## config.mk

```make
export PLATFORM = asap7
export DESIGN_NAME = pak_loader
export DESIGN_NICKNAME = d
export VERILOG_FILES = /design/src/rtl/pak_loader_pkg.sv /design/src/rtl/pak_loader_byte_packer.sv /design/src/rtl/pak_loader.sv
export SDC_FILE = /design/constraint.sdc
export NUM_CORES = 1
export LEC_CHECK = 0
export BUFFER_PORTS_ARGS = -buffer_cell BUFx2_ASAP7_75t_R
export CAP_MARGIN = 20
export CORE_MARGIN = 3
export CORE_UTILIZATION = 30
export CORNER = TC
export DETAILED_ROUTE_END_ITERATION = 12
export HOLD_SLACK_MARGIN = 6.0
export PLACE_DENSITY = 0.5
export REMOVE_ABC_BUFFERS = 1
export SYNTH_ARGS = -nofsm -noshare
export SYNTH_HDL_FRONTEND = slang
export SYNTH_HIERARCHICAL = 1
export SYNTH_MINIMUM_KEEP_SIZE = 0
export SYNTH_SLANG_ARGS = --single-unit
```

## constraint.sdc

```tcl
# times in ps, capacitances in fF
create_clock -name clk -period 645 [get_ports clk]
set_input_delay 0 -clock clk [delete_from_list [all_inputs] [get_ports clk]]
set_output_delay 0 -clock clk [all_outputs]
set_load 3 [all_outputs]
```

## src/rtl/pak_loader_pkg.sv

```systemverilog
// Shared types and constants for the pak image loader.
// State encoding, pak window size and header geometry.
package pak_loader_pkg;

  typedef enum logic [1:0] {
    ST_IDLE = 2'd0,
    ST_HDR  = 2'd1,
    ST_DATA = 2'd2,
    ST_LAST = 2'd3
  } state_e;

  localparam logic [31:0] MAX_BYTES_DEF = 32'h0200_0000;
  localparam int unsigned HDR_BYTES     = 4;
  localparam int unsigned ADDR_W        = 23;

  // Little-endian accumulate: newest byte enters at the top and migrates down.
  function automatic logic [31:0] le_shift_in(input logic [31:0] acc, input logic [7:0] b);
    return {b, acc[31:8]};
  endfunction

endpackage

```

## src/rtl/pak_loader_byte_packer.sv

```systemverilog
// Packs a byte stream little-endian into 32-bit words; a strobe fires one cycle after
// the 4th byte (or a flushed partial word, zero-padded high). No backpressure.
module byte_packer
  import pak_loader_pkg::*;
(
  input  logic        clk,
  input  logic        rst,
  input  logic        clear,
  input  logic        byte_vld,
  input  logic [7:0]  byte_dat,
  input  logic        flush,
  output logic        word_vld,
  output logic [31:0] word_dat
);

  logic [31:0] sr_q;
  logic [1:0]  lane_q;
  logic [31:0] shifted;
  logic [31:0] aligned;
  logic        emit;

  // A partial word sits in the top lanes of the shifter; shift it down so byte 0 lands at [7:0].
  always_comb begin
    shifted = le_shift_in(sr_q, byte_dat);
    aligned = shifted >> {(2'd3 - lane_q), 3'b000};
    emit    = byte_vld && ((lane_q == 2'd3) || flush);
  end

  always_ff @(posedge clk) begin
    if (rst || clear) begin
      sr_q   <= '0;
      lane_q <= '0;
    end else if (byte_vld) begin
      if (emit) begin
        sr_q   <= '0;
        lane_q <= '0;
      end else begin
        sr_q   <= shifted;
        lane_q <= lane_q + 2'd1;
      end
    end
  end

  always_ff @(posedge clk) begin
    if (rst) begin
      word_vld <= 1'b0;
      word_dat <= '0;
    end else begin
      word_vld <= emit;
      if (emit) begin
        word_dat <= aligned;
      end
    end
  end

endmodule

```

## src/rtl/pak_loader.sv

```systemverilog
// Loads a length-prefixed byte image into pak memory as 32-bit word writes.
// Write lands one cycle after its last byte; rx has no backpressure, extra bytes are dropped.
module pak_loader
  import pak_loader_pkg::*;
#(
  parameter logic [31:0] MAX_BYTES = MAX_BYTES_DEF
) (
  input  logic                clk,
  input  logic                rst,
  input  logic                start,
  input  logic                rx_valid,
  input  logic [7:0]          rx_data,
  output logic                rpg,
  output logic [ADDR_W-1:0]   rpg_addr,
  output logic [31:0]         rpg_data,
  output logic                rpg_write,
  output logic                busy,
  output logic                done,
  output logic                err
);

  state_e            state_q;
  state_e            state_d;
  logic [31:0]       len_q;
  logic [31:0]       cnt_q;
  logic [1:0]        hdr_idx_q;
  logic [ADDR_W-1:0] addr_q;
  logic              done_q;
  logic              err_q;

  logic [31:0]       len_full;
  logic              hdr_acc;
  logic              hdr_done;
  logic              len_bad;
  logic              len_zero;
  logic              pay_acc;
  logic              pay_last;
  logic              clear;
  logic              done_d;
  logic              err_d;

  always_comb begin
    len_full = le_shift_in(len_q, rx_data);
    hdr_acc  = (state_q == ST_HDR) && rx_valid;
    hdr_done = hdr_acc && (hdr_idx_q == 2'(HDR_BYTES - 1));
    len_bad  = len_full > MAX_BYTES;
    len_zero = len_full == 32'd0;
    pay_acc  = (state_q == ST_DATA) && rx_valid;
    // LEN never exceeds MAX_BYTES, so cnt_q + 1 cannot wrap here.
    pay_last = pay_acc && ((cnt_q + 32'd1) == len_q);
  end

  always_ff @(posedge clk) begin
    if (rst) begin
      state_q <= ST_IDLE;
    end else begin
      state_q <= state_d;
    end
  end

  always_comb begin
    state_d = state_q;
    case (state_q)
      ST_IDLE: if (start)    state_d = ST_HDR;
      ST_HDR:  if (hdr_done) state_d = (len_bad || len_zero) ? ST_IDLE : ST_DATA;
      ST_DATA: if (pay_last) state_d = ST_LAST;
      ST_LAST:               state_d = ST_IDLE;
      default:               state_d = ST_IDLE;
    endcase
  end

  always_comb begin
    busy   = state_q != ST_IDLE;
    rpg    = state_q != ST_IDLE;
    clear  = (state_q == ST_IDLE) && start;
    err_d  = hdr_done && len_bad;
    done_d = (hdr_done && !len_bad && len_zero) || (state_q == ST_LAST);
  end

  always_ff @(posedge clk) begin
    if (rst) begin
      len_q     <= '0;
      cnt_q     <= '0;
      hdr_idx_q <= '0;
      addr_q    <= '0;
      done_q    <= 1'b0;
      err_q     <= 1'b0;
    end else begin
      done_q <= done_d;
      err_q  <= err_d;
      if (clear) begin
        len_q     <= '0;
        cnt_q     <= '0;
        hdr_idx_q <= '0;
        addr_q    <= '0;
      end else begin
        if (hdr_acc) begin
          len_q     <= len_full;
          hdr_idx_q <= hdr_idx_q + 2'd1;
        end
        if (pay_acc) begin
          cnt_q <= cnt_q + 32'd1;
        end
        if (rpg_write) begin
          addr_q <= addr_q + 1'b1;
        end
      end
    end
  end

  byte_packer u_packer (
    .clk      (clk),
    .rst      (rst),
    .clear    (clear),
    .byte_vld (pay_acc),
    .byte_dat (rx_data),
    .flush    (pay_last),
    .word_vld (rpg_write),
    .word_dat (rpg_data)
  );

  assign rpg_addr = addr_q;
  assign done     = done_q;
  assign err      = err_q;

endmodule

```

## asap7_excerpts/config.mk

```make
# From asap7/config.mk (excerpt)
# A value set with ?= is a default, which the design's own settings replace.
export DONT_USE_CELLS          = *x1p*_ASAP7* *xp*_ASAP7*
export DONT_USE_CELLS          += SDF* ICG*
export MIN_ROUTING_LAYER       ?= M2
export MIN_CLK_ROUTING_LAYER   ?= M4
export MAX_ROUTING_LAYER       ?= M7
```

## asap7_excerpts/tech.lef

```lef
# From asap7/lef/asap7_tech_1x_201209.lef (excerpt)
LAYER M2
  TYPE ROUTING ;
  DIRECTION HORIZONTAL ;
  WIDTH 0.018 ;
  PITCH 0.045 0.036 ;
END M2
LAYER M3
  TYPE ROUTING ;
  DIRECTION VERTICAL ;
  PITCH 0.036 ;
  WIDTH 0.018 ;
END M3
LAYER M4
  TYPE ROUTING ;
  DIRECTION HORIZONTAL ;
  PITCH 0.048 ;
  WIDTH 0.024 ;
END M4
LAYER M5
  TYPE ROUTING ;
  DIRECTION VERTICAL ;
  PITCH 0.048 ;
  WIDTH 0.024 ;
END M5
LAYER M6
  TYPE ROUTING ;
  DIRECTION HORIZONTAL ;
  PITCH 0.064 ;
  WIDTH 0.032 ;
END M6
LAYER M7
  TYPE ROUTING ;
  DIRECTION VERTICAL ;
  PITCH 0.064 ;
  WIDTH 0.032 ;
  TYPE ROUTING ;
  DIRECTION VERTICAL ;
END M7
# From asap7/lef/asap7sc7p5t_28_R_1x_220121a.lef (excerpt)
SITE asap7sc7p5t
  CLASS CORE ;
  SIZE 0.054 BY 0.270 ;
END asap7sc7p5t
```

## asap7_excerpts/setRC.tcl

```tcl
# From asap7/setRC.tcl (excerpt)
# kohm/um and fF/um, for estimates until the routed wires are extracted.
set_layer_rc -layer M2 -resistance 4.62311E-02 -capacitance 1.84542E-01
set_layer_rc -layer M3 -resistance 3.63251E-02 -capacitance 1.53955E-01
set_layer_rc -layer M4 -resistance 2.03083E-02 -capacitance 1.89434E-01
set_layer_rc -layer M5 -resistance 1.93005E-02 -capacitance 1.71593E-01
set_layer_rc -layer M6 -resistance 1.18619E-02 -capacitance 1.76146E-01
set_layer_rc -layer M7 -resistance 1.25311E-02 -capacitance 1.47030E-01
set_wire_rc -signal -resistance 3.23151E-02 -capacitance 1.73323E-01
set_wire_rc -clock -resistance 5.13971E-02 -capacitance 1.44549E-01
```

## asap7_excerpts/cells.lib

```liberty
/* An excerpt, not the whole library; the values are those that the flow read. Cells: for some kinds
   of gate, the type with the most instances after synthesis of run 1. It also covers part of the
   worst setup path after synthesis of run 1. Some of that path's arcs have their delay table, in
   full. The other tables are samples, cut to their first index points. Units and nominal
   conditions, the same in each file, are given once. Everything else is left out. */
/* asap7/lib/NLDM/asap7sc7p5t_INVBUF_RVT_TT_nldm_220122.lib.gz */
library (asap7sc7p5t_INVBUF_RVT_TT_nldm_211120) {
  delay_model : table_lookup;
  capacitive_load_unit (1,ff);
  leakage_power_unit : "1pW";
  time_unit : "1ps";
  voltage_unit : "1V";
  nom_temperature : 25;
  nom_voltage : 0.7;
  operating_conditions (PVT_0P7V_25C) {
    process : 1;
    temperature : 25;
    voltage : 0.7;
  }
  lu_table_template (delay_template_7x7_x1) {
    variable_1 : input_net_transition;
    variable_2 : total_output_net_capacitance;
  }
  cell (BUFx3_ASAP7_75t_R) {
    area : 0.08748;
    pin (Y) {
      direction : output;
      function : "A";
      timing () {
        related_pin : "A";
        timing_sense : positive_unate;
        timing_type : combinational;
        cell_fall (delay_template_7x7_x1) {
          index_1 ("5, 10, 20, 40, 80, 160, 320");
          index_2 ("1.44, 2.88, 5.76, 11.52, 23.04, 46.08, 92.16");
          values ( \
            "16.6395, 18.8667, 22.6254, 29.2754, 41.9648, 67.0208, 116.975", \
            "18.3329, 20.5664, 24.3236, 30.9962, 43.6936, 68.7655, 118.733", \
            "22.0225, 24.2364, 27.9728, 34.4761, 47.1618, 72.2073, 122.171", \
            "28.2286, 30.5576, 34.4179, 41.1153, 53.6814, 78.6843, 128.637", \
            "36.802, 39.3076, 43.3931, 50.3196, 63.009, 88.0221, 137.98", \
            "48.5232, 51.374, 55.7983, 62.9923, 75.8811, 100.929, 150.946", \
            "64.3952, 67.6884, 72.6856, 80.5673, 93.6845, 118.575, 168.232" \
          );
        }
      }
    }
    pin (A) {
      direction : input;
      capacitance : 0.62959;
    }
  }
  cell (INVx1_ASAP7_75t_R) {
    area : 0.04374;
    leakage_power () {
      value : 51.1588;
    }
    pin (Y) {
      direction : output;
      function : "!A";
    }
    pin (A) {
      direction : input;
      capacitance : 0.619928;
    }
  }
}
/* asap7/lib/NLDM/asap7sc7p5t_OA_RVT_TT_nldm_211120.lib.gz */
library (asap7sc7p5t_OA_RVT_TT_nldm_211120) {
  cell (OA211x2_ASAP7_75t_R) {
    area : 0.11664;
    leakage_power () {
      value : 158.446;
    }
    pin (Y) {
      direction : output;
      function : "(A1 * B * C) + (A2 * B * C)";
    }
    pin (A1) {
      direction : input;
      capacitance : 0.488092;
    }
    pin (A2) {
      direction : input;
      capacitance : 0.516908;
    }
    pin (B) {
      direction : input;
      capacitance : 0.393812;
    }
    pin (C) {
      direction : input;
      capacitance : 0.404454;
    }
  }
}
/* asap7/lib/NLDM/asap7sc7p5t_SEQ_RVT_TT_nldm_220123.lib */
library (asap7sc7p5t_SEQ_RVT_TT_nldm_220123) {
  power_lut_template (passive_power_template_7x1) {
    variable_1 : input_transition_time;
  }
  cell (DFFHQNx1_ASAP7_75t_R) {
    area : 0.2916;
    leakage_power () {
      value : 229.737;
    }
    pin (QN) {
      direction : output;
      function : "IQN";
    }
    pin (CLK) {
      direction : input;
      capacitance : 0.474736;
      internal_power () {
        when : "(!D * !QN)";
        fall_power (passive_power_template_7x1) {
          index_1 ("5, 10");
          values ( \
            "0.573837, 0.570405" \
          );
        }
      }
    }
    pin (D) {
      direction : input;
      capacitance : 0.558822;
    }
    ff (IQN,IQNN) {
      clocked_on : "CLK";
      next_state : "!D";
    }
  }
}
/* asap7/lib/NLDM/asap7sc7p5t_SIMPLE_RVT_TT_nldm_211120.lib.gz */
library (asap7sc7p5t_SIMPLE_RVT_TT_nldm_211120) {
  lu_table_template (delay_template_7x7_x1) {
    variable_1 : input_net_transition;
    variable_2 : total_output_net_capacitance;
  }
  cell (NAND2x1_ASAP7_75t_R) {
    area : 0.08748;
    leakage_power () {
      value : 91.2355;
    }
    pin (Y) {
      direction : output;
      function : "(!A) + (!B)";
    }
    pin (A) {
      direction : input;
      capacitance : 0.990183;
    }
    pin (B) {
      direction : input;
      capacitance : 0.990331;
    }
  }
  cell (OR5x1_ASAP7_75t_R) {
    area : 0.11664;
    pin (Y) {
      direction : output;
      function : "(A) + (B) + (C) + (D) + (E)";
      timing () {
        related_pin : "E";
        timing_sense : positive_unate;
        timing_type : combinational;
        cell_fall (delay_template_7x7_x1) {
          index_1 ("5, 10, 20, 40, 80, 160, 320");
          index_2 ("0.72, 1.44, 2.88, 5.76, 11.52, 23.04, 46.08");
          values ( \
            "45.4282, 49.9858, 57.2298, 69.0952, 89.6148, 127.793, 202.651", \
            "46.5301, 51.051, 58.3369, 70.1981, 90.7104, 128.885, 203.747", \
            "48.4148, 52.9409, 60.2208, 72.0801, 92.6114, 130.787, 205.631", \
            "51.6454, 56.1852, 63.4548, 75.3126, 95.836, 134.026, 208.878", \
            "56.4926, 61.1164, 68.4875, 80.4544, 101.062, 139.182, 214.048", \
            "62.7173, 67.5539, 75.1443, 87.3886, 108.389, 146.953, 221.826", \
            "71.0968, 76.2651, 84.3625, 97.1768, 118.579, 157.382, 232.573" \
          );
        }
      }
    }
    pin (A) {
      direction : input;
      capacitance : 0.516661;
    }
    pin (B) {
      direction : input;
      capacitance : 0.469667;
    }
    pin (C) {
      direction : input;
      capacitance : 0.468006;
    }
    pin (D) {
      direction : input;
      capacitance : 0.468636;
    }
    pin (E) {
      direction : input;
      capacitance : 0.505944;
    }
  }
}
```

# Use of the excerpt's cells after synthesis of run 1
[synth_cells_by_type]
columns = ["lib_cell", "count", "total_area_um2"]
rows = [
  ["DFFHQNx1", 152, 44.323],
  ["INVx1", 112, 4.899],
  ["NAND2x1", 104, 9.098],
  ["OA211x2", 93, 10.848],
  ["BUFx3", 14, 1.225],
  ["OR5x1", 13, 1.516],
  ["other types (40)", 497, 53.494],
  ["total", 985, 125.403],
]

# Worst setup path after synthesis of run 1, arc by arc
# OpenSTA, ideal clock, no wires.
[synth_launch]
path_type = "reg-to-reg"
launch_clk_at_ps = 0.0
[synth_path_arcs]
columns = ["lib_cell", "arc", "edge_in_out", "in_slew_ps", "load_fF", "arc_delay_ps", "out_arrival_ps"]
rows = [
  ["DFFHQNx1", "CLK to QN", "rise to fall", 0.0, 4.13, 62.6, 62.6],
  ["OR5x1", "C to Y", "fall to fall", 42.9, 0.63, 49.9, 112.5],
  ["BUFx3", "A to Y", "fall to fall", 15.6, 4.64, 24.9, 137.4],
  ["OR3x1", "C to Y", "fall to fall", 15.1, 1.20, 32.6, 170.0],
  ["BUFx6f", "A to Y", "fall to fall", 15.8, 7.23, 23.0, 193.0],
  ["BUFx12f", "A to Y", "fall to fall", 13.0, 9.05, 20.5, 213.5],
  ["OR4x1", "A to Y", "fall to fall", 10.7, 0.96, 34.1, 247.5],
  ["AOI21x1", "A2 to Y", "fall to rise", 15.8, 2.98, 22.1, 269.6],
  ["XNOR2x2", "B to Y", "rise to fall", 35.7, 0.51, 39.0, 308.6],
  ["OR5x1", "E to Y", "fall to fall", 9.4, 1.28, 49.9, 358.5],
  ["NOR3x1", "B to Y", "fall to rise", 20.4, 3.42, 26.3, 384.8],
  ["OA21x2", "A1 to Y", "rise to rise", 37.9, 1.20, 30.2, 415.0],
  ["BUFx6f", "A to Y", "rise to rise", 11.9, 6.11, 19.7, 434.7],
  ["BUFx3", "A to Y", "rise to rise", 13.3, 9.83, 30.3, 465.1],
  ["OA211x2", "A2 to Y", "rise to rise", 32.7, 0.56, 31.0, 496.1],
]
[synth_path_end]
t_arrival_ps = 496.1
t_required_ps = 624.8
slack_ps = 128.7

==> key figures, run 1 <==
Outcome
  • Outcome: completed

Synth
  • Post-synthesis sequential area ratio: 0.353
  • Top-area cell type share of the netlist area: 0.353
  • Cells after Synth: 985
  • Avg Inst Size Synth: 0.127 µm²
  • Cell with the most instances after synthesis: DFFHQNx1
  • Ranking of synthesized cells by area: DFFHQNx1 35%, OA211x2 8.7%, NAND2x1 7.3%
  • Synth Flop Type: DFFHQNx1
  • Yosys warning count: 33
  • Synth top cells by count: 152 x DFFHQNx1, 112 x INVx1, 104 x NAND2x1
  • Yosys reg bits: 152
  • Post-synth design cell area: 125 µm²
  • Yosys cell types: 46
  • Asr flop ratio synth: 0
  • Area leader, netlist: DFFHQNx1

Clocking
  • CTS tree: done
  • Longest Clk Path Bufs: 2
  • Root Driver: BUFx4
  • Latest clock arrival within the worst-skew pair: 88 ps
  • H-tree Lvls: 4
  • Post-CTS setup buffers: 0
  • Clk slew on worst S/H paths: 17 ps
  • Inserted Clock Buffers: 17
  • Clock sinks: 152

Detailed routing
  • Vias per std cell: 7.37
  • ANT nets after route: 0
  • Final WL: 3080 µm
  • M4 wire length: 252 µm
  • Routed length on M2: 1320 µm
  • Drt first pass iters: 4
  • Vias post-DR: 9,002
  • Remaining DRCs: 0
  • Initial drt markers: 196
  • WL M3: 1410 µm
  • WL/cell: 2.52 µm

Critical path
  • R2R cell count: 11
  • Capture point of the worst reg-to-reg path: u_packer/sr_q[18]
  • R2R setup slack: 40 ps
  • Crit path max fanout: 24
  • Setup crit start kind: flop
  • Slowest stage delay, CP: 74 ps
  • WP data required: 724 ps
  • Critical Path AT: 684 ps
  • Critical path, cell by cell: OR5x1 -> BUFx3 -> OR4x1 -> XOR2x2 -> XNOR2x2 -> OR5x1 -> OR5x1 -> NOR3x1 -> OA21x2 -> NOR2x2 -> OA211x2
  • CP Capture Type: flop
  • Crit-path slowest cell: DFFHQNx1
  • R2R Path Start: cnt_q[1]
  • Most used cell, CP: OR5x1
  • Crit Path Class: flop to flop

Place
  • Hpwl dp: 2140 µm
  • GPL Wtd Cong: 0.556
  • Buffers on Ports: 71

Floorplan
  • CORE AREA: 408 µm²
  • Total I/O pin count: 72
  • Die width: 26.4 µm
  • Die area: 699 µm²
  • Rows: 74
  • Die H: 26.4 µm
  • Initial Util: 0.307

Global route
  • Grt total ovfl: 0
  • Tot GR Track Use: 0.0522
  • Largest net degree at the start of global routing: 87
  • Vias in the first global route: 8,215
  • Global-route wire length before repair: 4620 µm

Flow run
  • Max Cap Violations: 0

Layout
  • Antenna Cells: 0
  • Layout cell share with drive strength beyond 1: 0.372
  • Fillers: 1,923
  • Nets: 1,072
  • Area growth, synth to finish: 10.5%
  • Layout Utilization: 0.340

Power and ir drop
  • Seq pwr share: 0.470
  • Net Sw Frac: 0.241
  • Clk pwr share: 0.461
  • Pwr Density: 4420 nW/µm²
  • Logic pwr share: 0.070
  • Worst vdd ir: 1920 µV
  • Internal power: 0.000464 W
  • Static Leak: 136 nW
  • NetSw: 0.000148 W

Timing
  • FMAX: 1.65 GHz
  • Final Cycle Share: 0.938
  • Relative slew slack: 0.216
  • Worst-margin pin slew: 251 ps
  • RSZ-0062 raised after global routing: no
  • Clock skew: 6.24 ps
  • Setup TNS: 0 ps
  • Final Hold Viols: 0
  • Crit path time final: 605 ps
  • Max Slew Vio Count: 0
  • Setup violations, final: 0

Worst hold path
  • HP Start: rx_data[6]
  • Worst Hold Depth: 5
  • Hold Path Sink: u_packer/sr_q[30]
  • Worst hold-check path type: primary input to flop
[worst max-delay path: cells and delay by family, from the launching register on]
kind                      cells  cell delay [ps]
xor gates and xnor gates      2               74
AOI/OAI and AO/OA             2              110
DFF                           1               74
and+or+nand+nor               6              287
buffers and inverters         1               40
[state kept, by name, indices dropped and copies added (netlist names)]
| signal | cells |
|---|---|
| u_packer/sr_q | 24 |
| done | 1 |
| state_q | 2 |
| cnt_q | 32 |
| u_packer/word_dat | 32 |
| err | 1 |
| rpg_addr | 23 |
| len_q | 32 |
| u_packer/lane_q | 2 |
| u_packer/word_vld | 1 |
| hdr_idx_q | 2 |
[metrics by stage]
stage	cell area (µm²)	hold WS [ps]	total power [W]	instances	worst slack, ps
CTS	139	6.84	0.000617	1221	40.7
floorplan	119	6.97	0.000327	912	21.9
finish	139	12.4	0.000612	1221	39.9
detailed placement	129	36.2	0.000336	1145	49.4
global route	139	7.32	0.000628	1221	22.5
global placement	129	35.7	0.000336	1145	55.8
[placed cells by master, fill, tap and decap left out, types with 30 or more instances in the layout]
cell / netlist / routed
XNOR2x2: 30 / 30
OR3x1: 53 / 53
NAND2x1: 104 / 104
DFFHQNx1: 152 / 151
AO21x1: 48 / 48
OA211x2: 93 / 93
AND2x2: 32 / 32
BUFx2: 48 / 117
INVx1: 112 / 112
AND3x1: 50 / 50
[logic make-up after synthesis]
group / synth area share
AND/OR/NAND/NOR: 0.271
AO/OA/AOI/OAI: 0.222
XOR/XNOR: 0.0592
flip-flops: 0.353
buffers and inverters: 0.0942
[metal layers]
layer	track usage	share of wire
M6	0	0
M2	0.120	0.43
M5	0.0153	0.031
M3	0.0975	0.46
M7	0	0
M4	0.0214	0.082
[worst max-delay path by stage]
stage / startpoint / endpoint / depth (start not counted)
4_1_cts: cnt_q[1] / u_packer/sr_q[18] / 11
6_report: cnt_q[1] / u_packer/sr_q[18] / 11
5_1_grt: cnt_q[1] / u_packer/sr_q[18] / 11
3_3_place_gp: cnt_q[1] / u_packer/sr_q[8] / 11
3_5_place_dp: cnt_q[1] / u_packer/sr_q[16] / 11
2_1_floorplan: cnt_q[1] / u_packer/sr_q[16] / 10
[power by group through the flow]
stage | Clock (W) | Sequential (W) | Combinational (W)
after floorplan | 0 | 0.000296 | 0.0000307
after global placement | 0 | 0.000297 | 0.0000387
after detailed placement | 0 | 0.000297 | 0.0000387
after CTS | 0.000287 | 0.000287 | 0.0000429
after global routing | 0.000296 | 0.000287 | 0.0000449
final | 0.000282 | 0.000287 | 0.0000427
[final cells by class]
class                      count  area [µm²]  share of cell area
sequential                   152        44.3               0.320
clock inverter                 9        1.12             0.00810
clock buffer                  23        4.71              0.0340
tap                          148        4.32              0.0312
multi-input combinational    645        69.3               0.500
timing repair buffer         129        9.61              0.0694
inverter                     115        5.16              0.0373
[timing repair]
action                    in CTS  in global routing
hold buffers                  44                  0
gates resized for setup        0                  0
hold endpoints to repair      57                  0
Power figures use the tool's default switching activity.
==> inputs of run 2 (changes only) <==
- RECOVER_POWER: not set -> 50
==> key figures, run 2 (synthesis gave the netlist of run 1 again) <==
Layout
  • Fillers: 1,922
  • Area growth, synth to finish: 10.5%
  • Antenna Cells: 0
  • Largest registers: cnt_q: 32 flops, len_q: 32 flops, u_packer/word_dat: 32 flops
  • Nets: 1,072
  • Layout cell share with drive strength beyond 1: 0.372
  • Commonest cells after routing, fill and taps aside: 151 x DFFHQNx1, 118 x BUFx2, 112 x INVx1
  • Most common cell after layout, fill and taps aside: DFFHQNx1

Critical path
  • Critical path, cell by cell: OR5x1 -> BUFx3 -> OR4x1 -> XOR2x2 -> XNOR2x2 -> OR5x1 -> OR5x1 -> NOR3x1 -> OA21x2 -> NOR2x2 -> OA211x2
  • Stages on the worst setup path: 11
  • Capture point of the worst reg-to-reg path: u_packer/sr_q[18]
  • CP Capture Type: flop
  • Crit path to: u_packer/sr_q[18]
  • Crit path max-delay family: simple AND/OR/NAND/NOR gates
  • Most used cell, CP: OR5x1
  • WP data required: 724 ps
  • Slowest stage delay, CP: 74 ps
  • Crit Path Class: flop to flop
  • Setup crit start kind: flop
  • R2R setup slack: 37 ps
  • Worst setup path start: cnt_q[1]
  • Buf/Inv on CP: 1
  • Crit path max fanout: 24
  • Crit-path slowest cell: DFFHQNx1
  • R2R Path Start: cnt_q[1]
  • R2R cell count: 11
  • Critical Path AT: 686 ps

Floorplan
  • CORE AREA: 408 µm²
  • Die area: 699 µm²
  • Die H: 26.4 µm
  • Rows: 74
  • Die width: 26.4 µm
  • Initial Util: 0.307
  • Total I/O pin count: 72

Timing
  • RSZ-0062 raised after global routing: no
  • Crit path time final: 608 ps
  • Worst setup margin: 37.3 ps
  • FMAX: 1.65 GHz
  • Setup TNS: 0 ps
  • Max Slew Vio Count: 0
  • Clock skew: 6.45 ps
  • Worst-margin pin slew: 291 ps
  • Final Hold Viols: 0
  • Final Cycle Share: 0.942
  • Relative slew slack: 0.0906
  • Setup violations, final: 0

Detailed routing
  • Remaining DRCs: 0
  • Initial drt markers: 232
  • Drt first pass iters: 4
  • Vias post-DR: 8,993
  • Vias per std cell: 7.37
  • WL/cell: 2.52 µm
  • ANT nets after route: 0
  • Final WL: 3080 µm

Global route
  • Global-route wire length before repair: 4620 µm
  • Largest net degree at the start of global routing: 87
  • Grt total ovfl: 0
  • Tot GR Track Use: 0.0522
  • Vias in the first global route: 8,215

Clocking
  • Inserted Clock Buffers: 17
  • Longest Clk Path Bufs: 2
  • Clock sinks: 152
  • CTS tree: done
  • Latest clock arrival within the worst-skew pair: 88 ps
  • H-tree Lvls: 4
  • Root Driver: BUFx4
  • Post-CTS setup buffers: 0
  • Clk slew on worst S/H paths: 17 ps

Power and ir drop
  • Worst vdd ir: 1910 µV
  • Pwr Density: 4420 nW/µm²
  • Static Leak: 136 nW

Place
  • GPL Wtd Cong: 0.556
  • Buffers on Ports: 71
  • Hpwl dp: 2140 µm
  • Dpl ws: 49.4 ps

Flow run
  • Max Cap Violations: 0

Outcome
  • Outcome: completed

Worst hold path
  • Worst hold-check path type: primary input to flop
-- run 2: per-layer routing --
| metal | vias to the layer above | track usage | routed length (µm) |
|---|---|---|---|
| M1 | 3570 | - | - |
| M2 | 4933 | 0.120 | 1310 |
| M3 | 414 | 0.0975 | 1430 |
| M4 | 76 | 0.0214 | 240 |
| M5 | 0 | 0.0153 | 97 |
| M6 | 0 | 0 | 0 |
| M7 | - | 0 | 0 |
-- run 2: how the worst min path moves through the flow --
stage,from,to,slack (ps),cells past startpoint
after CTS,rx_data[1],u_packer/sr_q[25],7,5
after detailed placement,rx_data[3],u_packer/word_dat[27],36,2
after global routing,rx_data[6],u_packer/sr_q[30],7,5
after global placement,rx_data[3],u_packer/word_dat[27],36,2
after floorplan,rx_data[0],u_packer/word_dat[24],7,1
final,rx_valid,len_q[0],13,3
-- run 2: worst reg2reg max path, stage delays in order, from the launching register on --
cell      delay [ps]
DFFHQNx1          74
OR5x1             63
BUFx3             41
OR4x1             47
XOR2x2            39
XNOR2x2           36
OR5x1             46
OR5x1             54
NOR3x1            32
OA21x2            55
NOR2x2            53
OA211x2           60
-- run 2: power by group --
group,total [W],internal (W),leakage (nW),switching (W)
clock network,0.000281,0.000160,8.18,0.000122
logic,0.0000428,0.0000210,94.1,0.0000216
registers,0.000287,0.000283,33.4,0.00000422
total,0.000612,0.000464,136,0.000147
-- run 2: timing repair --
item	in CTS	in global routing
hold buffers	44	0
endpoints found under the hold margin	57	0
resized for setup	0	0
setup endpoints to repair	0	0
-- run 2: per-stage QoR --
| stage | hold WS, ps | power [W] | instances | area (µm²) | util |
|---|---|---|---|---|---|
| 3_5_place_dp | 36.2 | 0.000336 | 1145 | 129 | 0.317 |
| 6_report | 13.3 | 0.000612 | 1221 | 139 | 0.340 |
| 2_1_floorplan | 6.97 | 0.000327 | 912 | 119 | - |
| 5_1_grt | 7.32 | 0.000628 | 1221 | 139 | 0.340 |
| 4_1_cts | 6.84 | 0.000617 | 1221 | 139 | 0.340 |
| 3_3_place_gp | 35.7 | 0.000336 | 1145 | 129 | 0.317 |
-- run 2: cell type report --
class                      instances  area (µm²)  share of cell area
inverter                         115        5.16              0.0373
multi-input combinational        645        69.3               0.500
clock buffer                      23        4.71              0.0340
sequential                       152        44.3               0.320
tap                              148        4.32              0.0312
timing repair buffer             129        9.59              0.0693
clock inverter                     9        1.12             0.00811
==> inputs of run 3 (changes only) <==
- CORE_ASPECT_RATIO: not set -> 0.7
- PLACE_DENSITY: 0.5 -> 0.58
==> key figures, run 3 (synthesis gave the netlist of run 1 again) <==
Critical path
  • Setup crit start kind: flop
  • CP Capture Type: flop
  • Critical Path AT: 684 ps
  • Crit path max fanout: 24
  • R2R setup slack: 31 ps
  • Crit Path Class: flop to flop
  • WP data required: 715 ps

Clocking
  • Latest clock arrival within the worst-skew pair: 84 ps
  • CTS tree: done
  • # hold bufs at CTS: 39
  • Resized cells post-CTS: 0
  • Inserted Clock Buffers: 17
  • Longest Clk Path Bufs: 2
  • Root Driver: BUFx8
  • Clk slew on worst S/H paths: 13 ps
  • Clock sinks: 152
  • Post-CTS setup buffers: 0
  • H-tree Lvls: 4

Timing
  • Final Hold Viols: 0
  • Setup TNS: 0 ps
  • Setup violations, final: 0
  • FMAX: 1.63 GHz
  • Relative slew slack: 0.109
  • RSZ-0062 raised after global routing: no
  • Crit path time final: 614 ps
  • Max Slew Vio Count: 0
  • Final Cycle Share: 0.951
  • Worst-margin pin slew: 285 ps
  • Minimum hold slack: 9.75 ps
  • Clock skew: 10.0 ps

Detailed routing
  • Remaining DRCs: 0
  • Drt first pass iters: 4
  • ANT nets after route: 0
  • M4 wire length: 316 µm
  • WL M3: 1200 µm
  • Highest metal used: M5
  • WL/cell: 2.53 µm
  • Routed length on M2: 1420 µm
  • Vias post-DR: 9,304
  • Initial drt markers: 282
  • Final WL: 3020 µm
  • Vias per std cell: 7.79

Global route
  • Vias in the first global route: 7,949
  • Global-route wire length before repair: 4470 µm
  • Grt total ovfl: 0
  • Largest net degree at the start of global routing: 87
  • Tot GR Track Use: 0.0502

Floorplan
  • CORE AREA: 409 µm²
  • Die area: 703 µm²
  • Total I/O pin count: 72
  • Die H: 23.1 µm
  • Initial Util: 0.307
  • Rows: 62
  • Die width: 30.4 µm

Place
  • Placed insts: 1,123
  • Buffers on Ports: 71
  • Post-DP Area: 129 µm²
  • GPL Wtd Cong: 0.550
  • Hpwl dp: 2160 µm

Layout
  • Layout Utilization: 0.341
  • Largest registers: cnt_q: 32 flops, len_q: 32 flops, u_packer/word_dat: 32 flops
  • Nets: 1,069
  • Antenna Cells: 0
  • Commonest cells after routing, fill and taps aside: 151 x DFFHQNx1, 112 x INVx1, 111 x BUFx2
  • Area growth, synth to finish: 11.0%
  • Most common cell after layout, fill and taps aside: DFFHQNx1
  • Post-layout instance area: 139 µm²
  • Fin cells: 1,194
  • Layout cell share with drive strength beyond 1: 0.370

Outcome
  • Outcome: completed

Power and ir drop
  • Worst vdd ir: 2500 µV
  • Static Leak: 139 nW
  • Pwr Density: 4850 nW/µm²

Flow run
  • Max Cap Violations: 0

Worst hold path
  • Worst hold-check path type: primary input to flop
==> run 3: cell count changes in the layout (fill, tap and decap cells not counted), sizes merged <==
cell / previous run / this run
INV: 123 / 125
BUF: 152 / 147
==> run 3: cell type report <==
| class | count | area [µm²] |
|---|---|---|
| Clock buffer | 21 | 6.09 |
| Sequential cell | 152 | 44.3 |
| Fill cell | 1837 | 269 |
| Tap cell | 124 | 3.62 |
| Clock inverter | 11 | 1.25 |
| Timing Repair Buffer | 126 | 9.46 |
| Inverter | 115 | 5.16 |
| Multi-Input combinational cell | 645 | 69.3 |
==> run 3: per-stage QoR <==
step           setup WS [ps]  total power [W]
2_1_floorplan           21.9         0.000327
3_3_place_gp            48.2         0.000335
3_5_place_dp            43.4         0.000335
4_1_cts                 37.3         0.000677
5_1_grt                 5.79         0.000689
6_report                31.4         0.000675
==> run 3: routing by layer <==
metal,global-route usage,up-vias
M3,0.0808,554
M4,0.0185,65
M1,-,3563
M5,0.0113,0
M2,0.135,5122
M7,0,-
M6,0,0
==> run 3: where the power goes <==
| group | switching (W) | total [W] | leakage, nW | internal, W |
|---|---|---|---|---|
| clock network | 0.000135 | 0.000343 | 10.8 | 0.000208 |
| logic | 0.0000212 | 0.0000419 | 94.4 | 0.0000205 |
| registers | 0.00000455 | 0.000289 | 33.4 | 0.000285 |
| total | 0.000161 | 0.000675 | 139 | 0.000513 |
==> run 3: critical path: stages, from the launching register on <==
cell and delay (ps):
DFFHQNx1 69, OR5x1 58, BUFx3 39, NOR3x1 40, BUFx3 42, AO21x1 40, AOI21x1 17, OR5x1 39
OR4x1 43, NOR3x1 28, OA21x2 65, NOR2x2 57, OA211x2 57
==> run 3: worst paths after layout <==
path	cells after the start	startpoint	endpoint
worst min-delay path	5	rst	u_packer/word_dat[2]
worst min register to register	1	u_packer/word_dat[19]	u_packer/word_dat[19]
worst max-delay path	12	cnt_q[2]	u_packer/sr_q[17]
worst max register to register	12	cnt_q[2]	u_packer/sr_q[17]
